===== src/rtl/ripple_count_capture.sv =====
// ripple_count_capture: brings an asynchronous ripple counter into the clk domain,
// extends it with a synchronous wrap-count word and offers snapshots over valid/ready.
//
// Optional feature macro: RCC_MATCH_EN (adds match_val / match_pulse).
//
// Ports:
//   clk          system clock, rising edge
//   rst          asynchronous active-high reset
//   cnt_in       raw ripple counter bits, asynchronous to clk
//   clr          synchronous clear of extension, sticky flags and snapshot FSM
//   snap_req     snapshot request, honoured in IDLE only
//   out_ready    consumer accepts the snapshot
//   out_valid    snapshot valid
//   out_data     snapshot {ext, cnt_q}
//   wrap_pulse   one-cycle pulse per accepted wrap of cnt_in
//   ext_ovf      sticky, extension word rolled over
//   snap_overrun sticky, snap_req seen outside IDLE
//   match_val    (RCC_MATCH_EN) compare value for {ext, cnt_q}
//   match_pulse  (RCC_MATCH_EN) one-cycle pulse when {ext, cnt_q} changes to match_val
module ripple_count_capture #(
    parameter int CNT_W      = 4,
    parameter int EXT_W      = 12,
    parameter int STABLE_CYC = 2
) (
    input  logic                   clk,
    input  logic                   rst,
    input  logic [CNT_W-1:0]       cnt_in,
    input  logic                   clr,
    input  logic                   snap_req,
    input  logic                   out_ready,
`ifdef RCC_MATCH_EN
    input  logic [CNT_W+EXT_W-1:0] match_val,
    output logic                   match_pulse,
`endif
    output logic                   out_valid,
    output logic [CNT_W+EXT_W-1:0] out_data,
    output logic                   wrap_pulse,
    output logic                   ext_ovf,
    output logic                   snap_overrun
);
    localparam int RUN_W = $clog2(STABLE_CYC + 1);
    localparam logic [RUN_W-1:0] RUN_MAX = RUN_W'(STABLE_CYC);

    typedef enum logic [1:0] {IDLE, ARM, VALID} state_t;

    state_t           state;
    logic [CNT_W-1:0] sync1, sync2, hist, cnt_q, cnt_q_n;
    logic [EXT_W-1:0] ext, ext_n;
    logic [RUN_W-1:0] run, run_n;
    logic             eq, stable, accept, wrap;

    // stable also requires the current sample pair to agree, so a fresh change
    // in sync2 cannot ride on a run count saturated by the previous value.
    always_comb begin
        eq      = sync2 == hist;
        run_n   = !eq ? '0 : (run == RUN_MAX ? run : run + RUN_W'(1));
        stable  = eq && run == RUN_MAX;
        accept  = stable && sync2 != cnt_q;
        wrap    = accept && sync2 < cnt_q;
        cnt_q_n = accept ? sync2 : cnt_q;
        ext_n   = clr ? '0 : (wrap ? ext + EXT_W'(1) : ext);
    end

    always_ff @(posedge clk or posedge rst) begin
        if (rst) begin
            sync1        <= '0;
            sync2        <= '0;
            hist         <= '0;
            run          <= '0;
            cnt_q        <= '0;
            ext          <= '0;
            out_data     <= '0;
            out_valid    <= 1'b0;
            wrap_pulse   <= 1'b0;
            ext_ovf      <= 1'b0;
            snap_overrun <= 1'b0;
            state        <= IDLE;
`ifdef RCC_MATCH_EN
            match_pulse  <= 1'b0;
`endif
        end else begin
            sync1        <= cnt_in;
            sync2        <= sync1;
            hist         <= sync2;
            run          <= run_n;
            cnt_q        <= cnt_q_n;
            ext          <= ext_n;
            wrap_pulse   <= wrap && !clr;
            ext_ovf      <= !clr && (ext_ovf || (wrap && &ext));
            snap_overrun <= !clr && (snap_overrun || (snap_req && state != IDLE));
`ifdef RCC_MATCH_EN
            match_pulse  <= !clr && {ext_n, cnt_q_n} != {ext, cnt_q} && {ext_n, cnt_q_n} == match_val;
`endif
            if (clr) begin
                state     <= IDLE;
                out_valid <= 1'b0;
            end else begin
                case (state)
                    IDLE: if (snap_req) state <= ARM;
                    ARM: begin
                        // wait until no acceptance is pending so the snapshot is coherent
                        if (stable && sync2 == cnt_q) begin
                            out_data  <= {ext, cnt_q};
                            out_valid <= 1'b1;
                            state     <= VALID;
                        end
                    end
                    VALID: begin
                        if (out_ready) begin
                            out_valid <= 1'b0;
                            state     <= IDLE;
                        end
                    end
                    default: state <= IDLE;
                endcase
            end
        end
    end
endmodule


===== config.mk =====
export PLATFORM = asap7
export DESIGN_NAME = ripple_count_capture
export DESIGN_NICKNAME = d
export VERILOG_FILES = /design/src/rtl/ripple_count_capture.sv
export SDC_FILE = /design/constraint.sdc
export NUM_CORES = 1
export LEC_CHECK = 0
export ABC_AREA = 1
export ABC_CLOCK_PERIOD_IN_PS = 990
export CORE_UTILIZATION = 51
export CORNER = WC
export CTS_CLUSTER_DIAMETER = 25
export DETAILED_ROUTE_END_ITERATION = 7
export DONT_BUFFER_PORTS = 1
export PLACE_DENSITY_LB_ADDON = 0.3
export SYNTH_ARGS = -nofsm -noshare
export SYNTH_HDL_FRONTEND = slang
export SYNTH_SLANG_ARGS = --single-unit

===== constraint.sdc =====
# times in ps, capacitances in fF
create_clock -name clk -period 990 [get_ports clk]
set_input_delay 247.5 -clock clk [delete_from_list [all_inputs] [get_ports clk]]
set_output_delay 247.5 -clock clk [all_outputs]
set_load 5 [all_outputs]

Yosys cells after proc, flatten, opt, wreduce, memory -nomap -nowiden
Index checks and enable logic that the tools add are counted.

Bits in registers: 52. Bits in latches: 0. RAM bits: 0. ROM bits: 0. Input bits: 9. Output and inout bits: 20. Word-level logic and storage cells: 59. Memories kept: 0.

$add $sub $neg: 2. Multipliers: 0. Divide/modulo/power cells: 0. Magnitude comparators: 1. Equal/unequal tests: 10. Shifts and indexed selects: 0. Mux-type cells: 13. Bitwise logic cells: 1. Reduce and logical (&&, ||, !) cells: 20.

Operators by type and width (count): 12-bit 2-to-1 mux (2); 12-bit by 1-bit adder with 12-bit output (second input constant) (1); 2-bit 2-to-1 mux (6); 12-bit AND reduction (1); 1-bit logical AND (9); 3-bit != test (second input constant) (3); 3-bit AND reduction (3); 4-bit == test (2); 2-bit case mux with 3 select lines (1); 2-bit == test (second input constant) (2); 4-bit < comparator (1); 4-bit != test (1); 2-bit nonzero test (2); 1-bit 2-to-1 mux (3); 3-bit nonzero test (1); 2-bit by 1-bit adder with 2-bit output (second input constant) (1); 2-bit by 1-bit == test with 1-bit output (second input constant) (1); 2-bit logical NOT (1); 1-bit logical OR (2); 2-bit != test (second input constant) (1); 1-bit case mux with 2 select lines (1); 1-bit logical NOT (1); 1-bit NOT (1).

Logic depth before layout (Yosys ltp)
Gate-level depths: netlist (run 1).

Word-level depth: 7. Depth in mapped cells: 10. Mapped depth without buffers: 8.

Least setup slack after synthesis (run 1)
Ideal clock, no wire load.

Path kind: input port to flip-flop. Start: input port clr. End: register out_data[6]. Library setup time: 40.0 ps. Data arrival time: 505.8 ps. Required time: 950.0 ps. Slack: 444.2 ps. Stages: 7. Path buffers: 2. Cell sequence: BUFx2 > INVx1 > AND3x1 > NAND2x1 > BUFx3 > NAND2x1 > OAI21x1.

Word-level cells in the longest chain between the ends: 2.

RTL lines: start, declared (line 28) `input logic clr,`; 1-bit NOT (no source line); 3-bit AND reduction (no source line); end signal, assigned (line 103) `out_data <= {ext, cnt_q};`; end, declared (line 36) `output logic [CNT_W+EXT_W-1:0] out_data,`.

No other way between the ends. A chain may end at the register's enable or synchronous reset.

Worst setup path in the final report (run 1)
Start: register cnt_q[2]. End: register out_data[10].

Word-level cells in the longest chain between the ends: 3.

RTL lines: start, declared (line 47) `logic [CNT_W-1:0] sync1, sync2, hist, cnt_q, cnt_q_n;`; start signal, assigned (line 86) `cnt_q <= cnt_q_n;`; 4-bit == test (line 102) `if (stable && sync2 == cnt_q) begin`; 1-bit logical AND (line 102); 3-bit AND reduction (no source line).

No other way between the ends.

==> metrics.md, run 1 <==
| Metric | Value |
|---|---|
| CTS H-tree lvls | `2` |
| RSZ-0062 raised after global routing | `false` |
| Ys Warns | `1` |
| Fill cells | `373` |
| Leak | `0.3913 µW` |
| Cells after synthesis | `259` |
| Seq. cell area | `19.71 µm²` |
| Worst Skew | `10.64 ps` |
| CP cell instances | `XOR2x2, NOR2x2, NAND3x1, NOR2x1, NAND2x1, BUFx2, NAND2x1, OAI21x1` |
| Synth area leaders | `DFFASRHQNx1, OAI21x1, NAND2x1, INVx1, XOR2x2` |
| Worst skew pair latency | `86 ps` |
| Slew headroom | `26.73%` |
| Hold Vio Cnt, Final | `0` |
| Status | `completed` |
| Final RePlAce weighted congestion | `0.5244` |
| CP arrival | `686 ps` |
| Most frequent cells in the layout | `DFFASRHQNx1, TIEHIx1, INVx1` |
| Syn Std Cell Area | `39.57 µm²` |
| Slowest-stage cell, CP | `DFFASRHQNx1` |
| WP data required | `1043 ps` |
| Final setup vio count | `0` |
| Post-synth top area cell | `DFFASRHQNx1` |
| Power Dens Cells | `1622 nW/µm²` |
| Initial Utilization | `52.35%` |
| Crit-path most repeated cell | `NAND2x1` |
| Worst slew pin tran | `234.5 ps` |
| CTS tree | `built` |
| Area share of the largest cell type after synthesis | `49.82%` |
| Die W | `10.81 µm` |
| DRT antenna net count | `0` |
| Via/cell ratio | `5.708` |
| Worst hold path type | `register to register` |
| WL/cell | `1.485 µm` |
| Dpl hpwl | `425.3 µm` |
| Crit-path max cell delay | `135 ps` |
| Final wirelength | `560 µm` |
| # hold bufs at CTS | `0` |
| All-layer global routing usage | `6.546%` |
| Share of cells above drive strength 1 | `14.38%` |
| Setup crit end kind | `register` |
| Total clock sinks | `52` |
| Max Clk Rate | `1578 MHz` |
| Diodes inserted | `0` |
| Distinct cells, synth | `30` |
| # rows | `32` |
| CTS resizes | `0` |
| Setup repair bufs after CTS | `0` |
| Full die area | `116.8 µm²` |
| Area of the multi-input gates | `16.58 µm²` |
| Hold path cells | `1` |
| Worst R2R Path Depth | `8` |
| Post-route setup TNS | `0 ps` |
| Vias in the first global route | `2141` |
| Avg Inst Size Synth | `0.1528 µm²` |
| CTS root buffer | `BUFx2` |
| Seq cells post-synth | `52` |
| Post-route DRC | `0` |
| Register area share after synthesis | `49.82%` |
| Fin util | `57.91%` |
| Nets | `321` |
| Area delta synth->final | `10.61%` |
| MaxCap Viol Count | `0` |
| DIE HEIGHT | `10.81 µm` |
| GRT Residual Overflow | `0` |
| Final Cycle Share | `64.01%` |
| Crit path kind | `register to register` |
| IO Port Bufs | `0` |
| Worst-path maximum fanout | `18` |
| Io pins | `29` |
| First-pass GRT wire length | `974 µm` |
| Startpoint Class | `register` |
| Min Tclk post-route | `633.7 ps` |
| Worst vdd ir | `644.1 µV` |
| Via count | `2152` |
| CORE AREA | `75.58 µm²` |
| Initial DRC count | `35` |
| DR pass1 iterations | `3` |
| Max-slew violation count | `0` |
| Num CTS Buffers | `5` |
| Clk slew on worst S/H paths | `69 ps` |
| Largest net degree at the start of global routing | `32` |
| Clock Tree Buf Depth | `2` |
-- kinds of logic after synthesis --
| logic type | Yosys count | synth area share (%) |
|---|---|---|
| AOI/OAI and AO/OA | 55 | 16.06 |
| xor gates and xnor gates | 13 | 5.380 |
| buffers and inverters | 61 | 8.180 |
| DFF | 52 | 49.82 |
| other | 1 | 0.1105 |
| and+or+nand+nor | 77 | 20.45 |
-- final timing paths --
| kind | from | end | slack [ps] |
|---|---|---|---|
| setup / recovery | cnt_q[2] | out_data[10] | 356 |
| hold / removal | sync1[3] | sync2[3] | 65 |
| setup reg to reg | cnt_q[2] | out_data[10] | 356 |
| hold reg to reg | sync1[3] | sync2[3] | 65 |
| max in group asynchronous | rst | out_data[8] | 651 |
| min in group asynchronous | rst | out_data[13] | 155 |
-- flip-flops by register name, summed over array words and instances, names as in the netlist --
name,cells
sync1,4
ext_ovf,1
out_valid,1
snap_overrun,1
state,2
cnt_q,4
hist,4
run,2
ext,12
wrap_pulse,1
sync2,4
out_data,16
-- per-layer routing --
layer | up-vias | share of wire [%] | track usage (%) | routed length (µm)
M4 | 17 | 9.6 | 2.496 | 54
M2 | 1206 | 37 | 14.04 | 207
M7 | - | 0 | 0 | 0
M6 | 0 | 0 | 0 | 0
M3 | 91 | 51 | 13.91 | 287
M5 | 0 | 1.8 | 1.481 | 10
M1 | 838 | - | - | -
-- where the power goes --
part / switching (µW) / internal (µW)
Clock: 14.8 / 8.55
Combinational: 8.95 / 3.90
Sequential: 1.82 / 32.6
Total: 25.5 / 45.1
-- worst max-delay path, delay by kind of cell, from the launching register on --
family / cells / cell delay (ps)
simple gates: 5 / 245
flops: 1 / 135
buf+inv: 1 / 124
xor+xnor: 1 / 71
compound gates: 1 / 17
-- metrics by stage --
step                      area [µm²]  power (µW)  cells  hold WS, ps  setup slack (ps)
after floorplan                41.80       47.85    310        67.23             444.2
after global placement         43.05       48.57    369        67.47             331.3
after detailed placement       43.05       48.72    369        67.79             326.0
after CTS                      43.77       71.72    377        65.08             355.4
after global routing           43.77       73.84    377        67.61             328.5
final                          43.77       71.00    377        65.01             356.3
-- cell type report --
class | instances | share of cell area, %
multi-input cells | 145 | 37.87
flip-flops and latches | 52 | 45.04
well taps | 64 | 4.264
tie cells | 52 | 5.197
clock buffers | 7 | 1.466
repair buffers | 3 | 0.4997
inverters | 53 | 5.496
clock inverters | 1 | 0.1666
-- cell usage after synthesis (all sizes together) --
cell type and count:
OAI22 1, NOR3 1, OR2 1, OAI21 37, AND2 1, TIEHI 1
NAND2 41, INV 53, AO31 1, DFFASRHQN 52, NOR2 19, AOI21 4
OR4 2, AND3 5, XOR2 12, OA21 2, OR3 2, NAND3 5
XNOR2 1, AO21 8, AOI22 2, BUF 8
(Power assumes the default switching activity.)
==> run 2, diff against run 1 <==
--- a/config.mk
+++ b/config.mk
@@ -5,8 +5,8 @@
 export SDC_FILE = /design/constraint.sdc
 export NUM_CORES = 1
 export LEC_CHECK = 0
-export ABC_AREA = 1
-export ABC_CLOCK_PERIOD_IN_PS = 990
+export ABC_AREA = 0
+export ABC_CLOCK_PERIOD_IN_PS = 612
 export CORE_UTILIZATION = 51
 export CORNER = WC
 export CTS_CLUSTER_DIAMETER = 25
==> constraint.sdc (replaced) <==
# times in ps, capacitances in fF
create_clock -name clk -period 612 [get_ports clk]
set_input_delay 153 -clock clk [delete_from_list [all_inputs] [get_ports clk]]
set_output_delay 153 -clock clk [all_outputs]
set_load 5 [all_outputs]
==> run 2 against run 1 <==
- register-to-register slack worse by 250 ps
- clock power grew 94%
- final cell count is 1.6% lower
- synthesized cell count decreased by 0.77%
- final area down 2.6%
- utilization is 1.0 points higher
- total power is 74% higher
- sequential share of layout area rose by 1.2 points
- maximum frequency increased by 24%
- largest power group unchanged
- highest routed layer unchanged
==> metrics.md, run 2 <==
| Metric | Value |
|---|---|
| Status | `completed` |
| Final Cycle Share | `83.45% (+19 points)` |
| DIE HEIGHT | `10.69 µm (-1.1%)` |
| R2R setup slack | `101 ps (-255 ps)` |
| Worst vdd ir | `982.5 µV (+53%)` |
| Hold_sp | `cnt_in[3]` |
| Post-route setup TNS | `0 ps (unchanged)` |
| Diodes inserted | `0 (unchanged)` |
| Synth cell count leaders | `DFFASRHQNx1, INVx1, OA21x2` |
| CORE AREA | `72.32 µm² (-4.3%)` |
| Most frequent cell after synthesis | `DFFASRHQNx1` |
| Max-slew violation count | `0 (unchanged)` |
| DRT antenna net count | `0 (unchanged)` |
| Io pins | `29 (unchanged)` |
| Hold Vio Cnt, Final | `0 (unchanged)` |
| Worst r2r src | `sync2[3]` |
| Setup crit end kind | `register` |
| CP arrival | `573 ps (-114 ps)` |
| Total clock sinks | `52 (unchanged)` |
| DR pass1 iterations | `4 (+1)` |
| Worst R2R Path Depth | `5 (-3)` |
| Seq cells post-synth | `52 (unchanged)` |
| Synth area leaders | `DFFASRHQNx1, OA21x2, INVx1, NAND2x1, AND3x1` |
| Clk slew on worst S/H paths | `68 ps (about the same)` |
| Worst hold path type | `primary input to register` |
| MaxCap Viol Count | `0 (unchanged)` |
| First-pass GRT wire length | `1008 µm (+3.5%)` |
| Non-Filler Instances | `371 (-1.6%)` |
| Placed cells | `363 (-1.6%)` |
| Leak | `0.3664 µW (-6.4%)` |
| Worst-path maximum fanout | `14 (-4)` |
| Max reg flops | `16 (unchanged)` |
| Final setup vio count | `0 (unchanged)` |
| Distinct cells, synth | `37 (+23%)` |
| WL/cell | `1.695 µm (+14%)` |
| Max Clk Rate | `1958 MHz (+24%)` |
| Avg Inst Size Synth | `0.1499 µm² (-1.9%)` |
| Worst skew pair latency | `86 ps (about the same)` |
| Via count | `2327 (+8.1%)` |
| Placed instance area | `41.67 µm² (-3.2%)` |
| Register area share after synthesis | `51.17% (+1.4 points)` |
| Power Dens Cells | `2902 nW/µm² (+79%)` |
| Worst slew pin tran | `206.7 ps (-27.77 ps)` |
| Largest net degree at the start of global routing | `32 (unchanged)` |
| Full die area | `114.3 µm² (-2.2%)` |
| M2 WL | `246 µm (+19%)` |
| WHS Endpoint | `sync1[3]` |
| Worst Skew | `10.79 ps (+0.1477 ps)` |
| Initial Utilization | `53.27% (+0.91 points)` |
| IO Port Bufs | `0 (unchanged)` |
| Post-synth top area cell | `DFFASRHQNx1` |
| All-layer global routing usage | `6.976% (+0.43 points)` |
| Final RePlAce weighted congestion | `0.5394 (+2.9%)` |
| Crit path kind | `register to register` |
| Share of cells above drive strength 1 | `22.65% (+8.3 points)` |
| Min Tclk post-route | `510.7 ps (-123.0 ps)` |
| Die W | `10.69 µm (-1.1%)` |
| Cells after synthesis | `257 (-0.77%)` |
| M3 WL | `305 µm (+6.3%)` |
| Via/cell ratio | `6.272 (+9.9%)` |
| Clock Tree Buf Depth | `2 (unchanged)` |
| Setup repair bufs after CTS | `0 (unchanged)` |
| Syn Std Cell Area | `38.52 µm² (-2.7%)` |
| Regs by FF count | `out_data (16), ext (12)` |
| GRT Residual Overflow | `0 (unchanged)` |
| # hold bufs at CTS | `0 (unchanged)` |
| Initial DRC count | `88 (+150%)` |
| Fin util | `58.93% (+1.0 points)` |
| Async set-reset flop share out of synthesis | `100.0% (unchanged)` |
| Ys Warns | `1 (unchanged)` |
| Slew headroom | `35.41% (+8.7 points)` |
| Num CTS Buffers | `5 (unchanged)` |
| CTS tree | `built` |
| CTS resizes | `0 (unchanged)` |
| M4 routed WL | `61 µm (+13%)` |
| Area delta synth->final | `10.64% (about the same)` |
| Dpl hpwl | `466.1 µm (+9.6%)` |
| Final wirelength | `629 µm (+12%)` |
| Post-route DRC | `0 (unchanged)` |
| Worst Setup SP | `sync2[3]` |
| CTS root buffer | `BUFx2` |
| Design Area, Final | `42.62 µm² (-2.6%)` |
| RSZ-0062 raised after global routing | `false` |
| Largest Register | `out_data` |
| Hold path cells | `0 (-1)` |
| Vias in the first global route | `2178 (+1.7%)` |
| WP data required | `674 ps (-369 ps)` |
| Synth Flop Type | `DFFASRHQNx1` |
| Most frequent cells in the layout | `DFFASRHQNx1, TIEHIx1, INVx1` |
| # rows | `31 (-3.1%)` |
| Area share of the largest cell type after synthesis | `51.17% (+1.4 points)` |
| Startpoint Class | `register` |
| Overall power | `123.7 µW (+74%)` |
| Reg-to-reg endpoint | `ext[2]` |
| CTS H-tree lvls | `2 (unchanged)` |
| Nets | `317 (-1.2%)` |
-- run 2: final cells by class --
cell class	count	area, µm²
Multi-Input combinational cell	145	15.50
Tap cell	62	1.808
Timing Repair Buffer	2	0.1750
Tie cell	52	2.274
Sequential cell	52	19.71
Inverter	50	2.202
Fill cell	387	29.70
Clock buffer	8	0.9477
-- run 2: worst max path at each step --
stage / to / slack [ps] / cells after the start
floorplan: out_data[3] / 156 / 7
global placement: ext[2] / 122 / 5
detailed placement: ext[2] / 113 / 5
CTS: ext[2] / 102 / 5
global route: ext[2] / 87 / 5
finish: ext[2] / 101 / 5
-- run 2: power by group --
group | switching [µW] | internal, µW
Clock | 23.4 | 21.7
Combinational | 11.7 | 6.11
Sequential | 2.79 | 57.6
Total | 37.9 | 85.4
-- run 2: layer usage --
metal  vias to the layer above  global-route usage (%)  part of all wire [%]
M1                         889                       -                     -
M2                        1299                   16.57                    39
M3                         123                   13.43                    48
M4                          16                   2.272                   9.7
M5                           0                   2.026                   2.4
M6                           0                       0                     0
M7                           -                       0                     0
-- run 2: worst max-delay path: stages (launching register included) --
cell	delay [ps]
DFFASRHQNx1	135
XNOR2x1	54
AND4x2	71
AND3x1	119
AND5x1	80
AO21x1	27
-- run 2: logic make-up (layout without fill, tap and decap cells) --
logic type / Yosys count / count (layout) / share of synthesized area (%)
other: 1 / 52 / 0.1136
xor gates and xnor gates: 9 / 9 / 3.785
AOI/OAI and AO/OA: 53 / 53 / 16.12
and+or+nand+nor: 83 / 83 / 20.33
buffers and inverters: 59 / 60 / 8.478
DFF: 52 / 52 / 51.17
-- run 2: metrics by stage --
step / hold WS, ps / worst slack (ps)
after detailed placement: 69.22 / 113.5
after floorplan: 67.23 / 156.0
final: 27.32 / 101.3
after global routing: 18.20 / 87.48
after CTS: 22.71 / 101.9
after global placement: 68.01 / 122.5
==> run 3, diff against run 2 <==
--- a/config.mk
+++ b/config.mk
@@ -6,7 +6,7 @@
 export NUM_CORES = 1
 export LEC_CHECK = 0
 export ABC_AREA = 0
-export ABC_CLOCK_PERIOD_IN_PS = 612
+export ABC_CLOCK_PERIOD_IN_PS = 470
 export CORE_UTILIZATION = 51
 export CORNER = WC
 export CTS_CLUSTER_DIAMETER = 25
==> constraint.sdc (replaced) <==
# times in ps, capacitances in fF
create_clock -name clk -period 470 [get_ports clk]
set_input_delay 117.5 -clock clk [delete_from_list [all_inputs] [get_ports clk]]
set_output_delay 117.5 -clock clk [all_outputs]
set_load 5 [all_outputs]
==> run 3 against run 2 <==
- clock skew down 0.86 ps
- largest cell class unchanged
- maximum frequency up 11%
- wire length decreased by 4.9%
- sequential share of layout area down 1.6 points
- critical path depth up 1
- clock-buffer cell count decreased by 1
==> metrics.md, run 3 (same netlist as run 2, synthesis figures left out) <==
| Metric | Value |
|---|---|
| Power Dens Cells | `3391 nW/µm² (+17%)` |
| Worst skew pair latency | `85 ps (about the same)` |
| Dpl hpwl | `454 µm (-2.6%)` |
| Largest net degree at the start of global routing | `28 (-13%)` |
| Final setup vio count | `0 (unchanged)` |
| Startpoint Class | `register` |
| DR pass1 iterations | `2 (-2)` |
| Diodes inserted | `0 (unchanged)` |
| WL/cell | `1.529 µm (-9.8%)` |
| Worst-path maximum fanout | `8 (-6)` |
| DP Worst Slack | `12.88 ps (-100.6 ps)` |
| Full die area | `114.3 µm² (unchanged)` |
| Placed cells | `378 (+4.1%)` |
| Worst R2R Path Depth | `6 (+1)` |
| PnR worst setup slack | `11.70 ps (-89.58 ps)` |
| IO Port Bufs | `0 (unchanged)` |
| CTS tree | `built` |
| Status | `completed` |
| Worst vdd ir | `1183 µV (+20%)` |
| Hold path cells | `1 (+1)` |
| Setup crit end kind | `register` |
| Nets | `338 (+6.6%)` |
| Die W | `10.69 µm (unchanged)` |
| Post-route DRC | `0 (unchanged)` |
| Hold Vio Cnt, Final | `0 (unchanged)` |
| Most frequent cells in the layout | `DFFASRHQNx1, TIEHIx1, INVx1` |
| Fill cells | `406 (+4.9%)` |
| Clock Tree Buf Depth | `2 (unchanged)` |
| CTS root buffer | `BUFx2` |
| Initial DRC count | `36 (-59%)` |
| Overall power | `149.9 µW (+21%)` |
| GRT Residual Overflow | `0 (unchanged)` |
| WP data required | `528 ps (-146 ps)` |
| All-layer global routing usage | `6.811% (-0.16 points)` |
| Share of cells above drive strength 1 | `27.96% (+5.3 points)` |
| Num CTS Buffers | `5 (unchanged)` |
| Final wirelength | `598 µm (-4.9%)` |
| First-pass GRT wire length | `991 µm (-1.7%)` |
| Worst hold path type | `primary input to register` |
| Largest Register | `out_data` |
| Slew headroom | `45.86% (+10 points)` |
| Min Tclk post-route | `458.3 ps (-52.42 ps)` |
| Leak | `0.4016 µW (+9.6%)` |
| Area delta synth->final | `14.72%` |
| Vias in the first global route | `2140 (-1.7%)` |
| Max-slew violation count | `0 (unchanged)` |
| MaxCap Viol Count | `0 (unchanged)` |
| Via/cell ratio | `6.107 (-2.6%)` |
| Crit path kind | `register to register` |
| Regs by FF count | `out_data (16), ext (12)` |
| Fin util | `61.11% (+2.2 points)` |
| # rows | `31 (unchanged)` |
| Max reg flops | `16 (unchanged)` |
| DRT antenna net count | `0 (unchanged)` |
| Final RePlAce weighted congestion | `0.5504 (+2.0%)` |
| Max Clk Rate | `2182 MHz (+11%)` |
| CTS H-tree lvls | `2 (unchanged)` |
| CP arrival | `516 ps (-56 ps)` |
| Worst slew pin tran | `173.2 ps (-33.45 ps)` |
| RSZ-0062 raised after global routing | `false` |
| Final Cycle Share | `97.51% (+14 points)` |
| Io pins | `29 (unchanged)` |
| Total clock sinks | `52 (unchanged)` |
| Post-route setup TNS | `0 ps (unchanged)` |
| Via count | `2388 (+2.6%)` |
| CORE AREA | `72.32 µm² (unchanged)` |
| DIE HEIGHT | `10.69 µm (unchanged)` |
| Non-Filler Instances | `391 (+5.4%)` |
| Clk slew on worst S/H paths | `64 ps (-5 ps)` |
| Initial Utilization | `53.27% (unchanged)` |
| Worst Skew | `9.927 ps (-0.8587 ps)` |
## run 3: cell count changes in the layout (fill, tap and decap cells not counted), sizes merged
cell and delta:
BUF +20
## run 3: stage by stage
step                hold WS, ps  area (µm²)
floorplan                 67.23       40.75
global placement          67.45       42.92
detailed placement        67.97       42.92
CTS                       18.11       43.86
global route              11.11       44.19
finish                    20.96       44.19
## run 3: timing repair
action / in CTS / in global routing
setup buffers: 0 / 2
resized for setup: 0 / 4
setup endpoints to repair: 0 / 18
hold buffers: 4 / 0
endpoints found under the hold margin: 4 / 0
## run 3: critical path: stages (launching register included)
cell,delay [ps]
DFFASRHQNx1,125
BUFx2,48
OA211x2,57
AO221x1,56
AOI21x1,52
OR5x1,53
AND3x2,41
## run 3: report_power, final
group / internal, µW / switching [µW]
Sequential: 75.0 / 3.09
Combinational: 9.03 / 16.0
Clock: 17.2 / 29.2
Total: 101 / 48.3
## run 3: worst paths after layout
kind | from | endpoint | slack, ps
max in group asynchronous | rst | cnt_q[2] | 291
min in group asynchronous | rst | out_data[6] | 30
max reg2reg | sync2[0] | ext[10] | 12
min reg2reg | sync1[3] | sync2[3] | 65
max | sync2[0] | ext[10] | 12
min | cnt_in[3] | sync1[3] | 21
## run 3: area by class of cell
type | count | area (µm²) | share of cell area (%)
clock buffers | 7 | 0.6415 | 1.452
repair buffers | 23 | 1.925 | 4.355
flip-flops and latches | 52 | 19.71 | 44.61
inverters | 50 | 2.202 | 4.982
tie cells | 52 | 2.274 | 5.147
well taps | 62 | 1.808 | 4.091
multi-input cells | 145 | 15.63 | 35.37
## run 3: metal layers
metal  global-route usage, %  part of all wire (%)  vias to the layer above  wire length [µm]
M7                         0                     0                        -                 0
M6                         0                     0                        0                 0
M5                     1.725                   2.5                        0                15
M4                     2.416                   9.0                       15                54
M3                     13.05                    47                      116               283
M2                     16.31                    41                     1327               244
M1                         -                     -                      930                 -
